The PDK used here is ASAP7 with modified .lib files: the timing, capacitance and power values were changed, while the .lef, .gds and wire RC files are unchanged. All results below are for the modified .lib, and differ from what the original PDK gives.

### config.mk
export PLATFORM = asap7
export DESIGN_NAME = debounce_timer_arbiter
export DESIGN_NICKNAME = d
export VERILOG_FILES = /design/src/rtl/debounce_timer_arbiter.sv
export SDC_FILE = /design/constraint.sdc
export NUM_CORES = 1
export LEC_CHECK = 0
export BUFFER_PORTS_ARGS = -buffer_cell BUFx2_ASAP7_75t_R
export CORE_MARGIN = 1
export CORE_UTILIZATION = 59
export CORNER = TC
export CTS_BUF_LIST = BUFx16f_ASAP7_75t_R
export DETAILED_ROUTE_END_ITERATION = 12
export PLACE_DENSITY = 0.85
export SLEW_MARGIN = 25
export SYNTH_ARGS = -nofsm -noshare
export SYNTH_HDL_FRONTEND = slang
export SYNTH_SLANG_ARGS = --single-unit
export TC_NLDM_LIB_FILES = /design/modified/asap7sc7p5t_AO_RVT_TT_nldm_211120.lib /design/modified/asap7sc7p5t_INVBUF_RVT_TT_nldm_220122.lib /design/modified/asap7sc7p5t_OA_RVT_TT_nldm_211120.lib /design/modified/asap7sc7p5t_SIMPLE_RVT_TT_nldm_211120.lib /design/modified/asap7sc7p5t_SEQ_RVT_TT_nldm_220123.lib
### constraint.sdc
# times in ps, capacitances in fF
create_clock -name clk -period 350 [get_ports clk]
set_input_delay 17.5 -clock clk [delete_from_list [all_inputs] [get_ports clk]]
set_output_delay 17.5 -clock clk [all_outputs]
set_load 1 [all_outputs]
### src/rtl/debounce_timer_arbiter.sv
// Round-robin arbiter sharing one settle-interval timer among N_CH debounce channels.
// Outputs are decoded from registered state only; req never reaches an output combinationally.
module debounce_timer_arbiter #(
    parameter int N_CH      = 4,
    parameter int COUNT_MAX = 20,
    parameter int CNT_W     = $clog2(COUNT_MAX),
    parameter int ID_W      = $clog2(N_CH)
) (
    input  logic              clk,
    input  logic              reset,
    input  logic [N_CH-1:0]   req,
    output logic [N_CH-1:0]   grant,
    output logic [N_CH-1:0]   done,
    output logic              busy,
    output logic [ID_W-1:0]   owner
);

    localparam logic [1:0] IDLE   = 2'd0;
    localparam logic [1:0] TIMING = 2'd1;
    localparam logic [1:0] DONE   = 2'd2;

    localparam logic [ID_W-1:0]  LAST_ID  = ID_W'(N_CH - 1);
    localparam logic [CNT_W-1:0] CNT_LAST = CNT_W'(COUNT_MAX - 1);

    logic [1:0]       state;
    logic [ID_W-1:0]  ptr;
    logic [ID_W-1:0]  next_ptr;
    logic [ID_W-1:0]  pick;
    logic             pick_valid;
    logic [CNT_W-1:0] cnt;

    // Explicit wrap keeps non-power-of-two channel counts in range.
    always_comb begin
        next_ptr = (owner == LAST_ID) ? '0 : owner + ID_W'(1);
    end

    // First requesting channel at or after ptr, wrapping modulo N_CH.
    always_comb begin
        int              idx;
        logic [ID_W-1:0] cand;
        pick       = '0;
        pick_valid = 1'b0;
        idx        = 0;
        cand       = '0;
        for (int unsigned i = 0; i < N_CH; i++) begin
            idx = int'(ptr) + int'(i);
            if (idx >= N_CH) begin
                idx = idx - N_CH;
            end
            cand = ID_W'(idx);
            if (!pick_valid && req[cand]) begin
                pick_valid = 1'b1;
                pick       = cand;
            end
        end
    end

    always_ff @(posedge clk or posedge reset) begin
        if (reset) begin
            state <= IDLE;
            owner <= '0;
            ptr   <= '0;
            cnt   <= '0;
        end else begin
            case (state)
                IDLE: begin
                    if (pick_valid) begin
                        owner <= pick;
                        cnt   <= '0;
                        state <= TIMING;
                    end
                end
                TIMING: begin
                    // Abort outranks expiry on the final count.
                    if (!req[owner]) begin
                        state <= IDLE;
                        ptr   <= next_ptr;
                        cnt   <= '0;
                    end else if (cnt == CNT_LAST) begin
                        state <= DONE;
                    end else begin
                        cnt <= cnt + CNT_W'(1);
                    end
                end
                DONE: begin
                    state <= IDLE;
                    ptr   <= next_ptr;
                    cnt   <= '0;
                end
                default: begin
                    state <= IDLE;
                end
            endcase
        end
    end

    always_comb begin
        grant = '0;
        done  = '0;
        busy  = (state != IDLE);
        if (busy) begin
            grant[owner] = 1'b1;
        end
        if (state == DONE) begin
            done[owner] = 1'b1;
        end
    end

endmodule

### asap7_excerpts/config.mk
# Some lines of asap7/config.mk
# A value set with ?= is a default, which the design's own settings replace.
export DONT_USE_CELLS          = *x1p*_ASAP7* *xp*_ASAP7*
export DONT_USE_CELLS          += SDF* ICG*
export MIN_ROUTING_LAYER       ?= M2
export MIN_CLK_ROUTING_LAYER   ?= M4
export MAX_ROUTING_LAYER       ?= M7
### asap7_excerpts/tech.lef
# Some lines of asap7/lef/asap7_tech_1x_201209.lef
LAYER M2
  TYPE ROUTING ;
  DIRECTION HORIZONTAL ;
  WIDTH 0.018 ;
  PITCH 0.045 0.036 ;
END M2
LAYER M3
  TYPE ROUTING ;
  DIRECTION VERTICAL ;
  PITCH 0.036 ;
  WIDTH 0.018 ;
END M3
LAYER M4
  TYPE ROUTING ;
  DIRECTION HORIZONTAL ;
  PITCH 0.048 ;
  WIDTH 0.024 ;
END M4
LAYER M5
  TYPE ROUTING ;
  DIRECTION VERTICAL ;
  PITCH 0.048 ;
  WIDTH 0.024 ;
END M5
LAYER M6
  TYPE ROUTING ;
  DIRECTION HORIZONTAL ;
  PITCH 0.064 ;
  WIDTH 0.032 ;
END M6
LAYER M7
  TYPE ROUTING ;
  DIRECTION VERTICAL ;
  PITCH 0.064 ;
  WIDTH 0.032 ;
  TYPE ROUTING ;
  DIRECTION VERTICAL ;
END M7
# Some lines of asap7/lef/asap7sc7p5t_28_R_1x_220121a.lef
SITE asap7sc7p5t
  CLASS CORE ;
  SIZE 0.054 BY 0.270 ;
END asap7sc7p5t
### asap7_excerpts/setRC.tcl
# Some lines of asap7/setRC.tcl
# kohm/um and fF/um, for estimates until the routed wires are extracted.
set_layer_rc -layer M2 -resistance 4.62311E-02 -capacitance 1.84542E-01
set_layer_rc -layer M3 -resistance 3.63251E-02 -capacitance 1.53955E-01
set_layer_rc -layer M4 -resistance 2.03083E-02 -capacitance 1.89434E-01
set_layer_rc -layer M5 -resistance 1.93005E-02 -capacitance 1.71593E-01
set_layer_rc -layer M6 -resistance 1.18619E-02 -capacitance 1.76146E-01
set_layer_rc -layer M7 -resistance 1.25311E-02 -capacitance 1.47030E-01
set_wire_rc -signal -resistance 3.23151E-02 -capacitance 1.73323E-01
set_wire_rc -clock -resistance 5.13971E-02 -capacitance 1.44549E-01
### asap7_excerpts/modified/cells.lib
/* Modified .lib (not the original ASAP7 values) */
/* An excerpt, not the whole library; the values are the modified ones that the flow read. Cells:
   for some kinds of gate, the type with the most total area after synthesis of the first run. Some
   cells of the worst setup path after synthesis of the first run are included. Delay tables are
   given for some arcs of that path, cut to the rows and columns near its slews and loads. Further
   tables are examples, with their first few index points only. All files have the units and
   conditions of the first. Everything else is left out. */
/* /design/modified/asap7sc7p5t_AO_RVT_TT_nldm_211120.lib (modified) */
library (asap7sc7p5t_AO_RVT_TT_nldm_211120) {
  delay_model : table_lookup;
  capacitive_load_unit (1,ff);
  leakage_power_unit : "1pW";
  time_unit : "1ps";
  voltage_unit : "1V";
  input_threshold_pct_fall : 50;
  input_threshold_pct_rise : 50;
  nom_voltage : 0.7;
  output_threshold_pct_fall : 50;
  output_threshold_pct_rise : 50;
  slew_lower_threshold_pct_fall : 10;
  slew_lower_threshold_pct_rise : 10;
  slew_upper_threshold_pct_fall : 90;
  slew_upper_threshold_pct_rise : 90;
  lu_table_template (delay_template_7x7_x1) {
    variable_1 : input_net_transition;
    variable_2 : total_output_net_capacitance;
  }
  cell (AO21x1_ASAP7_75t_R) {
    area : 0.08748;
    leakage_power () {
      value : 74.0131;
    }
    pin (Y) {
      direction : output;
      function : "(A1 * A2) + (B)";
      timing () {
        related_pin : "A1";
        timing_sense : positive_unate;
        timing_type : combinational;
        cell_rise (delay_template_7x7_x1) {
          index_1 ("5, 10, 20");
          index_2 ("0.72, 1.44");
          values ( \
            "9.92881, 11.8776", \
            "10.5886, 12.5364", \
            "11.8004, 13.7503" \
          );
        }
      }
    }
    pin (A1) {
      direction : input;
      capacitance : 0.622748;
    }
    pin (A2) {
      direction : input;
      capacitance : 0.638422;
    }
    pin (B) {
      direction : input;
      capacitance : 0.639225;
    }
  }
}
/* /design/modified/asap7sc7p5t_INVBUF_RVT_TT_nldm_220122.lib (modified) */
library (asap7sc7p5t_INVBUF_RVT_TT_nldm_211120) {
  lu_table_template (delay_template_7x7_x1) {
    variable_1 : input_net_transition;
    variable_2 : total_output_net_capacitance;
  }
  cell (BUFx2_ASAP7_75t_R) {
    area : 0.0729;
    pin (Y) {
      direction : output;
      function : "A";
      timing () {
        related_pin : "A";
        timing_sense : positive_unate;
        timing_type : combinational;
        cell_fall (delay_template_7x7_x1) {
          index_1 ("20, 40, 80");
          index_2 ("5.76, 11.52");
          values ( \
            "34.2566, 44.7219", \
            "41.4151, 51.813", \
            "51.4679, 61.978" \
          );
        }
      }
    }
    pin (A) {
      direction : input;
      capacitance : 0.464823;
    }
  }
  cell (BUFx3_ASAP7_75t_R) {
    area : 0.08748;
    leakage_power () {
      value : 116.643;
    }
    pin (Y) {
      direction : output;
      function : "A";
    }
    pin (A) {
      direction : input;
      capacitance : 0.547743;
    }
  }
  cell (INVx1_ASAP7_75t_R) {
    area : 0.04374;
    leakage_power () {
      value : 38.8807;
    }
    pin (Y) {
      direction : output;
      function : "!A";
    }
    pin (A) {
      direction : input;
      capacitance : 0.626127;
    }
  }
  cell (INVx2_ASAP7_75t_R) {
    area : 0.05832;
    pin (Y) {
      direction : output;
      function : "!A";
      timing () {
        related_pin : "A";
        timing_sense : negative_unate;
        timing_type : combinational;
        cell_rise (delay_template_7x7_x1) {
          index_1 ("5, 10, 20");
          index_2 ("1.44, 2.88");
          values ( \
            "4.22076, 6.11958", \
            "5.38158, 7.27181", \
            "7.19596, 9.63248" \
          );
        }
      }
    }
    pin (A) {
      direction : input;
      capacitance : 1.20474;
    }
  }
}
/* /design/modified/asap7sc7p5t_OA_RVT_TT_nldm_211120.lib (modified) */
library (asap7sc7p5t_OA_RVT_TT_nldm_211120) {
  lu_table_template (delay_template_7x7_x1) {
    variable_1 : input_net_transition;
    variable_2 : total_output_net_capacitance;
  }
  power_lut_template (power_template_7x7_x1) {
    variable_1 : input_transition_time;
    variable_2 : total_output_net_capacitance;
  }
  cell (OA211x2_ASAP7_75t_R) {
    area : 0.11664;
    pin (Y) {
      direction : output;
      function : "(A1 * B * C) + (A2 * B * C)";
      timing () {
        related_pin : "A1";
        timing_sense : positive_unate;
        timing_type : combinational;
        cell_fall (delay_template_7x7_x1) {
          index_1 ("10, 20, 40");
          index_2 ("1.44, 2.88");
          values ( \
            "21.7164, 24.3115", \
            "23.2626, 25.8713", \
            "26.5412, 29.1161" \
          );
        }
      }
    }
    pin (A1) {
      direction : input;
      capacitance : 0.522258;
    }
    pin (A2) {
      direction : input;
      capacitance : 0.553092;
    }
    pin (B) {
      direction : input;
      capacitance : 0.421379;
    }
    pin (C) {
      direction : input;
      capacitance : 0.432766;
    }
  }
  cell (OA21x2_ASAP7_75t_R) {
    area : 0.10206;
    leakage_power () {
      value : 99.5803;
    }
    pin (Y) {
      direction : output;
      function : "(A1 * B) + (A2 * B)";
      internal_power () {
        related_pin : "B";
        when : "(!A1 * A2)";
        rise_power (power_template_7x7_x1) {
          index_1 ("5, 10, 20");
          index_2 ("1.44, 2.88");
          values ( \
            "0.173348, 0.181725", \
            "0.169653, 0.177777", \
            "0.165476, 0.169238" \
          );
        }
      }
    }
    pin (A1) {
      direction : input;
      capacitance : 0.593512;
    }
    pin (A2) {
      direction : input;
      capacitance : 0.625833;
    }
    pin (B) {
      direction : input;
      capacitance : 0.61274;
    }
  }
}
/* /design/modified/asap7sc7p5t_SIMPLE_RVT_TT_nldm_211120.lib (modified) */
library (asap7sc7p5t_SIMPLE_RVT_TT_nldm_211120) {
  lu_table_template (delay_template_7x7_x1) {
    variable_1 : input_net_transition;
    variable_2 : total_output_net_capacitance;
  }
  power_lut_template (power_template_7x7_x1) {
    variable_1 : input_transition_time;
    variable_2 : total_output_net_capacitance;
  }
  cell (AND3x1_ASAP7_75t_R) {
    area : 0.08748;
    leakage_power () {
      value : 93.7068;
    }
    pin (Y) {
      direction : output;
      function : "(A * B * C)";
      timing () {
        related_pin : "A";
        timing_sense : positive_unate;
        timing_type : combinational;
        cell_rise (delay_template_7x7_x1) {
          index_1 ("5, 10, 20");
          index_2 ("0.72, 1.44");
          values ( \
            "15.5513, 18.2368", \
            "16.4713, 19.1904", \
            "18.5062, 21.1471" \
          );
        }
      }
      internal_power () {
        related_pin : "C";
        rise_power (power_template_7x7_x1) {
          index_1 ("5, 10");
          index_2 ("0.72, 1.44, 2.88");
          values ( \
            "0.0913423, 0.0953268, 0.0996094", \
            "0.0883386, 0.0921405, 0.0964487" \
          );
        }
      }
    }
    pin (A) {
      direction : input;
      capacitance : 0.495394;
    }
    pin (B) {
      direction : input;
      capacitance : 0.464533;
    }
    pin (C) {
      direction : input;
      capacitance : 0.463924;
    }
  }
  cell (NAND2x1_ASAP7_75t_R) {
    area : 0.08748;
    leakage_power () {
      value : 65.6896;
    }
    pin (Y) {
      direction : output;
      function : "(!A) + (!B)";
      timing () {
        related_pin : "A";
        timing_sense : negative_unate;
        timing_type : combinational;
        cell_rise (delay_template_7x7_x1) {
          index_1 ("5, 10, 20");
          index_2 ("0.72, 1.44");
          values ( \
            "9.33939, 12.0072", \
            "10.8833, 13.6386", \
            "14.1756, 16.879" \
          );
        }
      }
    }
    pin (A) {
      direction : input;
      capacitance : 1.16842;
    }
    pin (B) {
      direction : input;
      capacitance : 1.16859;
    }
  }
  cell (NOR2x1_ASAP7_75t_R) {
    area : 0.08748;
    leakage_power () {
      value : 48.4171;
    }
    pin (Y) {
      direction : output;
      function : "(!A * !B)";
      timing () {
        related_pin : "B";
        timing_sense : negative_unate;
        timing_type : combinational;
        cell_rise (delay_template_7x7_x1) {
          index_1 ("10, 20");
          index_2 ("2.88, 5.76");
          values ( \
            "17.4538, 28.1274", \
            "20.5419, 31.2519" \
          );
        }
      }
    }
    pin (A) {
      direction : input;
      capacitance : 1.12152;
    }
    pin (B) {
      direction : input;
      capacitance : 1.13924;
    }
  }
  cell (OR4x1_ASAP7_75t_R) {
    area : 0.10206;
    leakage_power () {
      value : 42.6369;
    }
    pin (Y) {
      direction : output;
      function : "(A) + (B) + (C) + (D)";
      timing () {
        related_pin : "B";
        timing_sense : positive_unate;
        timing_type : combinational;
        cell_fall (delay_template_7x7_x1) {
          index_1 ("20, 40");
          index_2 ("0.72, 1.44, 2.88");
          values ( \
            "35.2841, 39.1079, 45.3067", \
            "39.6463, 43.4572, 49.694" \
          );
        }
      }
    }
    pin (A) {
      direction : input;
      capacitance : 0.649831;
    }
    pin (B) {
      direction : input;
      capacitance : 0.601522;
    }
    pin (C) {
      direction : input;
      capacitance : 0.597077;
    }
    pin (D) {
      direction : input;
      capacitance : 0.618283;
    }
  }
  cell (TIEHIx1_ASAP7_75t_R) {
    area : 0.04374;
    leakage_power () {
      value : 0.5261;
    }
    pin (H) {
      direction : output;
      function : "1";
    }
  }
  cell (XNOR2x1_ASAP7_75t_R) {
    area : 0.17496;
    leakage_power () {
      value : 162.644;
    }
    pin (Y) {
      direction : output;
      function : "(A * B) + (!A * !B)";
      timing () {
        related_pin : "A";
        timing_sense : positive_unate;
        timing_type : combinational;
        when : "B";
        cell_rise (delay_template_7x7_x1) {
          index_1 ("5, 10");
          index_2 ("0.72, 1.44, 2.88");
          values ( \
            "20.7757, 23.1178, 26.855", \
            "22.323, 24.5621, 28.3851" \
          );
        }
      }
    }
    pin (A) {
      direction : input;
      capacitance : 1.35241;
    }
    pin (B) {
      direction : input;
      capacitance : 1.34955;
    }
  }
}
/* /design/modified/asap7sc7p5t_SEQ_RVT_TT_nldm_220123.lib (modified) */
library (asap7sc7p5t_SEQ_RVT_TT_nldm_220123) {
  lu_table_template (delay_template_7x7) {
    variable_1 : input_net_transition;
    variable_2 : total_output_net_capacitance;
  }
  power_lut_template (passive_power_template_7x1) {
    variable_1 : input_transition_time;
  }
  cell (DFFASRHQNx1_ASAP7_75t_R) {
    area : 0.37908;
    leakage_power () {
      value : 158.705;
    }
    pin (QN) {
      direction : output;
      function : "IQN";
      timing () {
        related_pin : "CLK";
        timing_sense : non_unate;
        timing_type : rising_edge;
        cell_fall (delay_template_7x7) {
          index_1 ("5, 10");
          index_2 ("2.88, 5.76");
          values ( \
            "51.7564, 62.0969", \
            "53.088, 63.4284" \
          );
        }
      }
    }
    pin (CLK) {
      direction : input;
      capacitance : 0.388835;
      internal_power () {
        when : "(!D * !RESETN * !SETN * !QN)";
        rise_power (passive_power_template_7x1) {
          index_1 ("5, 10");
          values ( \
            "0.328427, 0.324853" \
          );
        }
      }
    }
    pin (D) {
      direction : input;
      capacitance : 0.47181;
    }
    pin (RESETN) {
      direction : input;
      capacitance : 0.621424;
    }
    pin (SETN) {
      direction : input;
      capacitance : 0.906738;
    }
    ff (IQN,IQNN) {
      clear : "!SETN";
      clocked_on : "CLK";
      next_state : "!D";
      preset : "!RESETN";
    }
  }
}
Results with the modified .lib:
* Cells and area after synthesis of the first run, for the excerpt's cell types
** Cells by type
- DFFASRHQNx1 :: number 11, area 4.170 µm²
- AND3x1 :: number 12, area 1.050 µm²
- OA21x2 :: number 9, area 0.919 µm²
- NOR2x1 :: number 9, area 0.787 µm²
- NAND2x1 :: number 8, area 0.700 µm²
- INVx1 :: number 11, area 0.481 µm²
- AO21x1 :: number 4, area 0.350 µm²
- OA211x2 :: number 2, area 0.233 µm²
- OR4x1 :: number 2, area 0.204 µm²
- BUFx3 :: number 2, area 0.175 µm²
- INVx2 :: number 3, area 0.175 µm²
- XNOR2x1 :: number 1, area 0.175 µm²
- BUFx2 :: number 2, area 0.146 µm²
- TIEHIx1 :: number 1, area 0.044 µm²
- other types (14) :: number 19, area 2.347 µm²
- all cells :: number 96, area 11.956 µm²

* Cell delays on the worst setup path before layout of the first run
OpenSTA, ideal clock, no wires.
** Launch
- Path type :: register to register
- Launch clock arrival :: 0.0 ps
** Arcs
- DFFASRHQNx1 :: arc CLK->QN, edge in and out rise->fall, input slew 0.0 ps, fanout 4, load 3.24 fF, arc delay 51.7 ps
- BUFx2 :: arc A->Y, edge in and out fall->fall, input slew 31.1 ps, fanout 10, load 6.73 fF, arc delay 40.0 ps
- OA211x2 :: arc A1->Y, edge in and out fall->fall, input slew 29.0 ps, fanout 2, load 2.08 fF, arc delay 25.9 ps
- NOR2x1 :: arc B->Y, edge in and out fall->rise, input slew 11.8 ps, fanout 5, load 3.18 fF, arc delay 19.1 ps
- NOR2x1 :: arc A->Y, edge in and out rise->fall, input slew 30.3 ps, fanout 2, load 1.74 fF, arc delay 19.4 ps
- OR4x1 :: arc B->Y, edge in and out fall->fall, input slew 20.6 ps, fanout 1, load 1.20 fF, arc delay 38.0 ps
- INVx2 :: arc A->Y, edge in and out fall->rise, input slew 16.4 ps, fanout 1, load 0.47 fF, arc delay 5.0 ps
** End of the path
- Data arrival time :: 199.2 ps
- Data required time :: 336.0 ps
- Slack :: 136.9 ps

Results with the modified .lib:
==> results.cfg, run 1 <==
[power_and_ir_drop]
swShare_pct = 37.7
worst_ir_drop_vdd_uv = 7770
p_per_area_nw_per_um2 = 17600
p_leak_nw = 7.13
p_sw_uw = 100
power.share.sequential_pct = 32.0
p_int_uw = 165
pwr-share-comb_pct = 44.6
total_power_uw = 266
clkPwrFrac_pct = 23.3

[cts]
postCtsHoldBufs = 1
cts_resized = 0
clkTransAtPathRegs_ps = 9
h-tree-depth = 1
cts_sinks = 11
cts_root_buf = BUFx16f
cts_buffers = 3
cts.path.max_buffers = 2
cts_setup_buffers = 0
clk_latency_ps = 37
cts_tree = built

[min_path]
hold_path_end = owner[1]$_DFFE_PP0P_
hold_class = in2reg
min_from = req[2]
min_path_cells = 4

[timing]
fin_crit_ps = 225
setup_viol = 0
fmax_mhz = 4450
tns_ps = 0
tightest_slew_ps = 86.7
finalClockSkew_ps = 1.22
rsz0062_at_grt = no
timing.hold.ws_ps = 14.8
finalHoldViolCount = 0
period_share_pct = 64.2
drv_slew = 0
relSlewSlack_pct = 72.9

[floorplan]
io_pins = 17
placeableCoreArea_um2 = 19.1
fp.dieW_um = 6.50
initial_core_util_pct = 62.5
dieArea_um2 = 42.3
row_count = 16
die_h_um = 6.50

[drt]
dr_wl_m3_um = 116
drc = 0
drt-m2-wl_um = 81
dr.pass1.iters = 2
vias = 981
route.m4.wl_um = 31
wl_um = 240
routedWlPerCell_um = 1.56
vias_per_cell = 6.37
drt_iter0_markers = 20
drtAntennaViolNets = 0

[finish]
drive_gt1_share_pct = 34.4
diodes = 0
syn_to_final_growth_pct = 26.3
nets = 129
multi_input_area_um2 = 6.62
n_fill_cell = 92
seqCellArea_um2 = 4.17

[logic_synthesis]
synth-seq-cells = 11
netlist_instances = 96
ys_seq_area_share_pct = 34.9
synth_common_cells = 12 x AND3x1, 11 x DFFASRHQNx1, 11 x INVx1, 9 x NOR2x1, 9 x OA21x2
yosysWarnings = 1
avgSynthCellArea_um2 = 0.125
ys.flop_type = DFFASRHQNx1
async_flop_share_pct = 100
syn_area_um2 = 12.0
yosysTopAreaCell = DFFASRHQNx1
synth.area.top_cells = DFFASRHQNx1 35%, AND3x1 8.8%, OA21x2 7.7%, NOR2x1 6.6%, NAND2x1 5.9%
synth_most_common_cell = AND3x1
yosysUniqueCellTypes = 28
synth_top_area_share_pct = 34.9

[place]
io_buffers = 16
dp_hpwl_um = 172
gp_congestion = 0.520

[global_route]
grt_max_degree = 14
grt_pass1_vias = 890
grtUsageTotal_pct = 7.55
grt_overflow = 0
grt_pass1_wl_um = 394

[setup_path]
cp_max_fo = 13
setup.worst_path.class = reg2reg
crit_start = owner[0]$_DFFE_PP0P_
worst_setup_path_end_kind = register
r2r-start = owner[0]$_DFFE_PP0P_
rrSetupSlack_ps = 125
rr_worst_depth = 6
cp.arrival_ps = 249
reg2reg_to = cnt[1]$_DFFE_PP0P_
critical_path_required_ps = 375
start_kind = register

[flow_run]
drv_cap = 0

[outcome]
status = finished clean
cell usage in the layout (no fill, tap or decap), drive strengths merged:
cell type and instances:
AOI21 2, INV 15, OR3 1, AND4 1, AND3 12, OR5 1, BUF 20, AO221 1
XNOR2 1, OR4 2, XOR2 1, DFFASRHQN 11, OA211 2, AO22 1, AO32 1, NAND2 8
OA21 9, OA31 1, OAI21 2, AO21 4, AND2 5, AOI22 1, NOR2 9, TIEHI 11
per-stage QoR:
step / instances / instance area [um2] / utilization, % / setup WS (ps)
detailed placement: 149 / 14.0 / 73.3 / 132
global placement: 149 / 14.0 / 73.3 / 132
floorplan: 106 / 12.4 / - / 137
finish: 154 / 15.1 / 79.0 / 125
CTS: 154 / 15.1 / 79.0 / 130
global route: 154 / 15.1 / 79.0 / 120
area by class of cell:
cell class                      instances  area share [%]
Clock buffer                            3            6.37
Clock inverter                          1           0.290
Inverter                               14            4.34
Multi-Input combinational cell         65            43.8
Sequential cell                        11            27.6
Tap cell                               32            6.18
Tie cell                               11            3.19
Timing Repair Buffer                   17            8.20
kinds of logic (layout without fill, tap and decap cells):
logic type	after synthesis	after routing	share of synthesized area, %
simple gates	39	39	29.8
compound gates	24	24	22.8
buf+inv	19	35	9.39
flops	11	11	34.9
xor+xnor	2	2	2.80
other cells	1	11	0.366
power groups by stage:
stage / Combinational [mW] / Sequential, mW / Clock [mW]
2_1_floorplan: 0.110 / 0.0734 / 0
3_3_place_gp: 0.115 / 0.0839 / 0
3_5_place_dp: 0.116 / 0.0849 / 0
4_1_cts: 0.118 / 0.0846 / 0.0622
5_1_grt: 0.123 / 0.0864 / 0.0647
6_report: 0.119 / 0.0850 / 0.0620
how the worst max path moves through the flow:
stage / slack, ps / endpoint / depth (start not counted)
floorplan: 137 / cnt[1]$_DFFE_PP0P_ / 6
global placement: 132 / cnt[1]$_DFFE_PP0P_ / 6
detailed placement: 132 / cnt[1]$_DFFE_PP0P_ / 6
CTS: 130 / cnt[1]$_DFFE_PP0P_ / 6
global route: 120 / cnt[1]$_DFFE_PP0P_ / 6
finish: 125 / cnt[1]$_DFFE_PP0P_ / 6
critical path: stages (launching register included):
cell         delay [ps]
DFFASRHQNx1          78
NAND2x1              14
OA211x2              27
NOR2x1               23
NOR2x1               22
OR4x1                39
INVx2                 6
state kept, by name (all words and copies together), names as in the netlist:
register,flops
ptr,2
cnt,5
owner,2
state,2
metal layers:
layer,global-route usage [%],share of wire [%]
M7,0,0
M6,0,0
M5,3.48,4.2
M4,3.90,13
M3,14.1,48
M2,15.9,34
(Power assumes the default switching activity.)
==> inputs of run 2 (changes only) <==
--- a/config.mk
+++ b/config.mk
@@ -7,11 +7,11 @@
 export LEC_CHECK = 0
 export BUFFER_PORTS_ARGS = -buffer_cell BUFx2_ASAP7_75t_R
 export CORE_MARGIN = 1
-export CORE_UTILIZATION = 59
+export CORE_UTILIZATION = 55
 export CORNER = TC
 export CTS_BUF_LIST = BUFx16f_ASAP7_75t_R
 export DETAILED_ROUTE_END_ITERATION = 12
-export PLACE_DENSITY = 0.85
+export PLACE_DENSITY = 0.8
 export SLEW_MARGIN = 25
 export SYNTH_ARGS = -nofsm -noshare
 export SYNTH_HDL_FRONTEND = slang
==> constraint.sdc (replaced) <==
# times in ps, capacitances in fF
create_clock -name clk -period 220 [get_ports clk]
set_input_delay 11 -clock clk [delete_from_list [all_inputs] [get_ports clk]]
set_output_delay 11 -clock clk [all_outputs]
set_load 1 [all_outputs]
Results with the modified .lib:
==> results.cfg, run 2 (synthesized netlist as in run 1, its figures left out) <==
[power_and_ir_drop]
p_leak_nw = 7.85
clkPwrFrac_pct = 22.4
p_int_uw = 275
pwr-share-comb_pct = 50.9
p_per_area_nw_per_um2 = 27600
power.share.sequential_pct = 26.8
swShare_pct = 36.9
p_sw_uw = 161
total_power_uw = 436
worst_ir_drop_vdd_uv = 10500

[min_path]
hold_class = in2async

[timing]
finalHoldViolCount = 0
fmax_mhz = 4830
fin_crit_ps = 207
drv_slew = 0
timing.hold.ws_ps = 9.57
finalClockSkew_ps = 1.03
period_share_pct = 94.1
tns_ps = 0
tightest_slew_ps = 53.8
setup_ws_ps = 13.1
setup_viol = 0
rsz0062_at_grt = no
relSlewSlack_pct = 83.2

[finish]
nets = 137
final_common_cell = BUFx2
diodes = 0
fin_util_pct = 79.7
n_fill_cell = 104
top_register = cnt
syn_to_final_growth_pct = 32.2
layoutNonFillerInstCount = 162
largest_reg_flops = 5
layout_common_cells = 17 x BUFx2, 12 x INVx1, 12 x AND3x1
drive_gt1_share_pct = 38.5
fin_area_um2 = 15.8
multi_input_area_um2 = 6.62
seqCellArea_um2 = 4.17

[floorplan]
placeableCoreArea_um2 = 19.8
fp.dieW_um = 6.66
dieArea_um2 = 44.4
io_pins = 17
initial_core_util_pct = 60.3
die_h_um = 6.66
row_count = 16

[cts]
cts_resized = 0
cts_tree = built
clk_latency_ps = 37
h-tree-depth = 1
cts_buffers = 3
cts_root_buf = BUFx16f
cts_sinks = 11
cts.path.max_buffers = 2
cts_setup_buffers = 0
clkTransAtPathRegs_ps = 8
postCtsHoldBufs = 1

[setup_path]
rrSetupSlack_ps = 13
reg2reg_to = cnt[1]$_DFFE_PP0P_
rr_worst_depth = 6
setup.worst_path.class = reg2reg
cp.arrival_ps = 231
cp_max_fo = 6
worst_setup_path_end_kind = register
critical_path_required_ps = 244
start_kind = register
r2r-start = cnt[3]$_DFFE_PP0P_

[global_route]
grt_max_degree = 12
grt_pass1_wl_um = 411
grtUsageTotal_pct = 7.56
grt_pass1_vias = 926
grt_overflow = 0

[drt]
dr_wl_m3_um = 118
drt-m2-wl_um = 91
vias = 956
routedWlPerCell_um = 1.50
drc = 0
drtAntennaViolNets = 0
dr.pass1.iters = 4
route.m4.wl_um = 25
vias_per_cell = 5.90
drt_iter0_markers = 27
wl_um = 243

[place]
io_buffers = 16
dp_hpwl_um = 178
place_inst = 157
placed_cell_area_um2 = 14.7
gp_congestion = 0.517
preCtsSetupSlack_ps = 15.1

[outcome]
status = finished clean

[flow_run]
drv_cap = 0
==> run 2: critical path, stage by stage (launching register included) <==
cell and delay [ps]:
DFFASRHQNx1 44, INVx1 8, OR5x1 55, OA31x2 19, OA21x2 22, OR4x1 39, INVx2 5
==> run 2: layout make-up <==
class                   instances  area share, %
multi-input cells              65           41.9
tie cells                      11           3.04
repair buffers                 25           12.3
clock inverters                 1          0.277
flip-flops and latches         11           26.4
well taps                      32           5.90
inverters                      14           4.15
clock buffers                   3           6.09
==> run 2: worst max path at each step <==
stage / startpoint / endpoint / slack [ps] / cells past startpoint
after global routing: owner[0]$_DFFE_PP0P_ / cnt[1]$_DFFE_PP0P_ / 10 / 6
final: cnt[3]$_DFFE_PP0P_ / cnt[1]$_DFFE_PP0P_ / 13 / 6
after CTS: cnt[3]$_DFFE_PP0P_ / cnt[1]$_DFFE_PP0P_ / 14 / 6
after global placement: cnt[3]$_DFFE_PP0P_ / cnt[1]$_DFFE_PP0P_ / 17 / 6
after floorplan: owner[0]$_DFFE_PP0P_ / cnt[1]$_DFFE_PP0P_ / 7 / 6
after detailed placement: cnt[3]$_DFFE_PP0P_ / cnt[1]$_DFFE_PP0P_ / 15 / 6
==> run 2: layer usage <==
layer / part of all wire [%] / track usage (%)
M2: 37 / 16.3
M3: 49 / 14.7
M4: 10 / 3.59
M5: 2.9 / 2.68
M6: 0 / 0
M7: 0 / 0
==> run 2: power groups by stage <==
stage          clock network [mW]  registers [mW]  logic (mW)
2_1_floorplan                   0           0.117       0.174
3_3_place_gp                    0           0.116       0.214
3_5_place_dp                    0           0.117       0.217
4_1_cts                    0.0985           0.117       0.221
5_1_grt                     0.101           0.118       0.230
6_report                   0.0976           0.117       0.222
==> inputs of run 3 (changes only) <==
--- a/config.mk
+++ b/config.mk
@@ -5,15 +5,17 @@
 export SDC_FILE = /design/constraint.sdc
 export NUM_CORES = 1
 export LEC_CHECK = 0
+export ABC_AREA = 1
 export BUFFER_PORTS_ARGS = -buffer_cell BUFx2_ASAP7_75t_R
 export CORE_MARGIN = 1
-export CORE_UTILIZATION = 55
+export CORE_UTILIZATION = 58
 export CORNER = TC
 export CTS_BUF_LIST = BUFx16f_ASAP7_75t_R
 export DETAILED_ROUTE_END_ITERATION = 12
-export PLACE_DENSITY = 0.8
+export PLACE_DENSITY = 0.81
 export SLEW_MARGIN = 25
 export SYNTH_ARGS = -nofsm -noshare
 export SYNTH_HDL_FRONTEND = slang
 export SYNTH_SLANG_ARGS = --single-unit
 export TC_NLDM_LIB_FILES = /design/modified/asap7sc7p5t_AO_RVT_TT_nldm_211120.lib /design/modified/asap7sc7p5t_INVBUF_RVT_TT_nldm_220122.lib /design/modified/asap7sc7p5t_OA_RVT_TT_nldm_211120.lib /design/modified/asap7sc7p5t_SIMPLE_RVT_TT_nldm_211120.lib /design/modified/asap7sc7p5t_SEQ_RVT_TT_nldm_220123.lib
+export TNS_END_PERCENT = 10
Results with the modified .lib:
==> results.cfg, run 3 <==
[floorplan]
row_count = 20
initial_core_util_pct = 60.5
io_pins = 17
placeableCoreArea_um2 = 29.7
fp.dieW_um = 7.57
die_h_um = 7.57
dieArea_um2 = 57.3

[drt]
routedWlPerCell_um = 1.56
vias = 1339
drt_iter0_markers = 13
wl_um = 343
dr.pass1.iters = 2
drc = 0
vias_per_cell = 6.09
drtAntennaViolNets = 0

[global_route]
grtUsageTotal_pct = 7.98
grt_pass1_vias = 1306
grt_pass1_wl_um = 585
grt_max_degree = 13
grt_overflow = 0

[place]
io_buffers = 16
place_inst = 215
placed_cell_area_um2 = 20.3
dp_hpwl_um = 281
gp_congestion = 0.470

[outcome]
status = finished clean

[cts]
clkTransAtPathRegs_ps = 8
cts_setup_buffers = 0
cts_sinks = 11
h-tree-depth = 1
cts_buffers = 3
postCtsHoldBufs = 1
cts_root_buf = BUFx16f
cts_tree = built
clk_latency_ps = 37
cts_resized = 0
cts.path.max_buffers = 2

[logic_synthesis]
syn_area_um2 = 18.0
ys.flop_type = DFFASRHQNx1
avgSynthCellArea_um2 = 0.118
yosysTopAreaCell = DFFASRHQNx1
yosysWarnings = 1
netlist_instances = 153
synth.area.top_cells = DFFASRHQNx1 23%, AND2x2 11%, OAI21x1 11%, NAND2x1 8.8%, AOI21x1 7.8%
async_flop_share_pct = 100
yosysUniqueCellTypes = 26
ys_seq_area_share_pct = 23.2
synth_common_cells = 23 x AND2x2, 21 x INVx1, 18 x NAND2x1, 17 x OAI21x1, 12 x AOI21x1
synth_top_area_share_pct = 23.2
synth-seq-cells = 11
synth_most_common_cell = AND2x2

[timing]
setup_viol = 0
relSlewSlack_pct = 78.4
finalClockSkew_ps = 0.947
finalHoldViolCount = 0
timing.hold.ws_ps = 10.1
period_share_pct = 91.3
fmax_mhz = 4980
tightest_slew_ps = 69.1
tns_ps = 0
drv_slew = 0
rsz0062_at_grt = no
fin_crit_ps = 201

[power_and_ir_drop]
p_per_area_nw_per_um2 = 31100
worst_ir_drop_vdd_uv = 19200
p_leak_nw = 11.1

[finish]
syn_to_final_growth_pct = 19.0
nets = 187
fin_util_pct = 72.0
top_register = cnt
fin_area_um2 = 21.4
layout_common_cells = 23 x AND2x2, 22 x INVx1, 18 x NAND2x1
diodes = 0
n_fill_cell = 163
final_common_cell = AND2x2
layoutNonFillerInstCount = 220
drive_gt1_share_pct = 31.7
largest_reg_flops = 5

[setup_path]
cp.arrival_ps = 224
start_kind = register
setup.worst_path.class = reg2reg
worst_setup_path_end_kind = register
cp_max_fo = 7
critical_path_required_ps = 243

[flow_run]
drv_cap = 0

[min_path]
hold_class = in2async
## run 3: cell types whose count changed after synthesis, sizes merged, moves of 8 or more
| cell | change |
|---|---|
| OAI21 | +15 |
| INV | +9 |
| NAND2 | +10 |
| AND2 | +21 |
| AOI21 | +10 |
| OA21 | -8 |
## run 3: per-layer routing
layer | vias to the layer above | track usage [%] | wire length, um
M7 | - | 0 | 0
M6 | 0 | 0 | 0
M5 | 0 | 3.06 | 14
M4 | 20 | 2.21 | 14
M3 | 55 | 17.9 | 193
M2 | 721 | 15.4 | 121
M1 | 543 | - | -
## run 3: worst paths after layout
check	start	endpoint	slack [ps]	cells after the start
worst min-delay path	reset	state[0]$_DFFE_PP0P_	10	3
min in group clk	req[1]	cnt[4]$_DFFE_PP0P_	25	5
worst max-delay path	owner[0]$_DFFE_PP0P_	cnt[3]$_DFFE_PP0P_	19	6
max in group asynchronous	reset	ptr[0]$_DFFE_PP0P_	198	3
worst max register to register	owner[0]$_DFFE_PP0P_	cnt[3]$_DFFE_PP0P_	19	6
worst min register to register	cnt[3]$_DFFE_PP0P_	cnt[3]$_DFFE_PP0P_	45	1
## run 3: final cells by class
class	count	area [um2]	share of cell area, %
clock buffer	3	0.962	4.49
tie	11	0.481	2.25
sequential	11	4.17	19.5
clock inverter	1	0.0437	0.204
multi-input combinational	111	12.0	55.8
timing repair buffer	20	1.56	7.28
inverter	23	1.08	5.04
tap	40	1.17	5.45
## run 3: stage by stage
step	setup slack, ps	power, mW
global route	12.0	0.692
finish	19.0	0.665
floorplan	39.8	0.524
detailed placement	22.1	0.565
global placement	24.9	0.559
CTS	20.8	0.665
## run 3: logic make-up (layout without fill, tap and decap cells)
group | count (synthesis) | after routing | share of synthesized area [%]
other cells | 1 | 11 | 0.243
xor+xnor | 2 | 2 | 1.78
flops | 11 | 11 | 23.2
buf+inv | 30 | 47 | 10.1
simple gates | 61 | 61 | 31.2
compound gates | 48 | 48 | 33.5
## run 3: critical path: stages (launching register included)
cell,delay [ps]
DFFASRHQNx1,70
NOR2x1,30
AOI22x1,13
AOI21x1,25
AND2x4,22
NOR2x2,13
OAI21x1,9
## run 3: report_power, final
group	total (mW)	internal, mW	switching [mW]
combinational	0.432	0.176	0.256
clock	0.0979	0.0730	0.0249
sequential	0.135	0.0977	0.0374
total	0.665	0.347	0.318
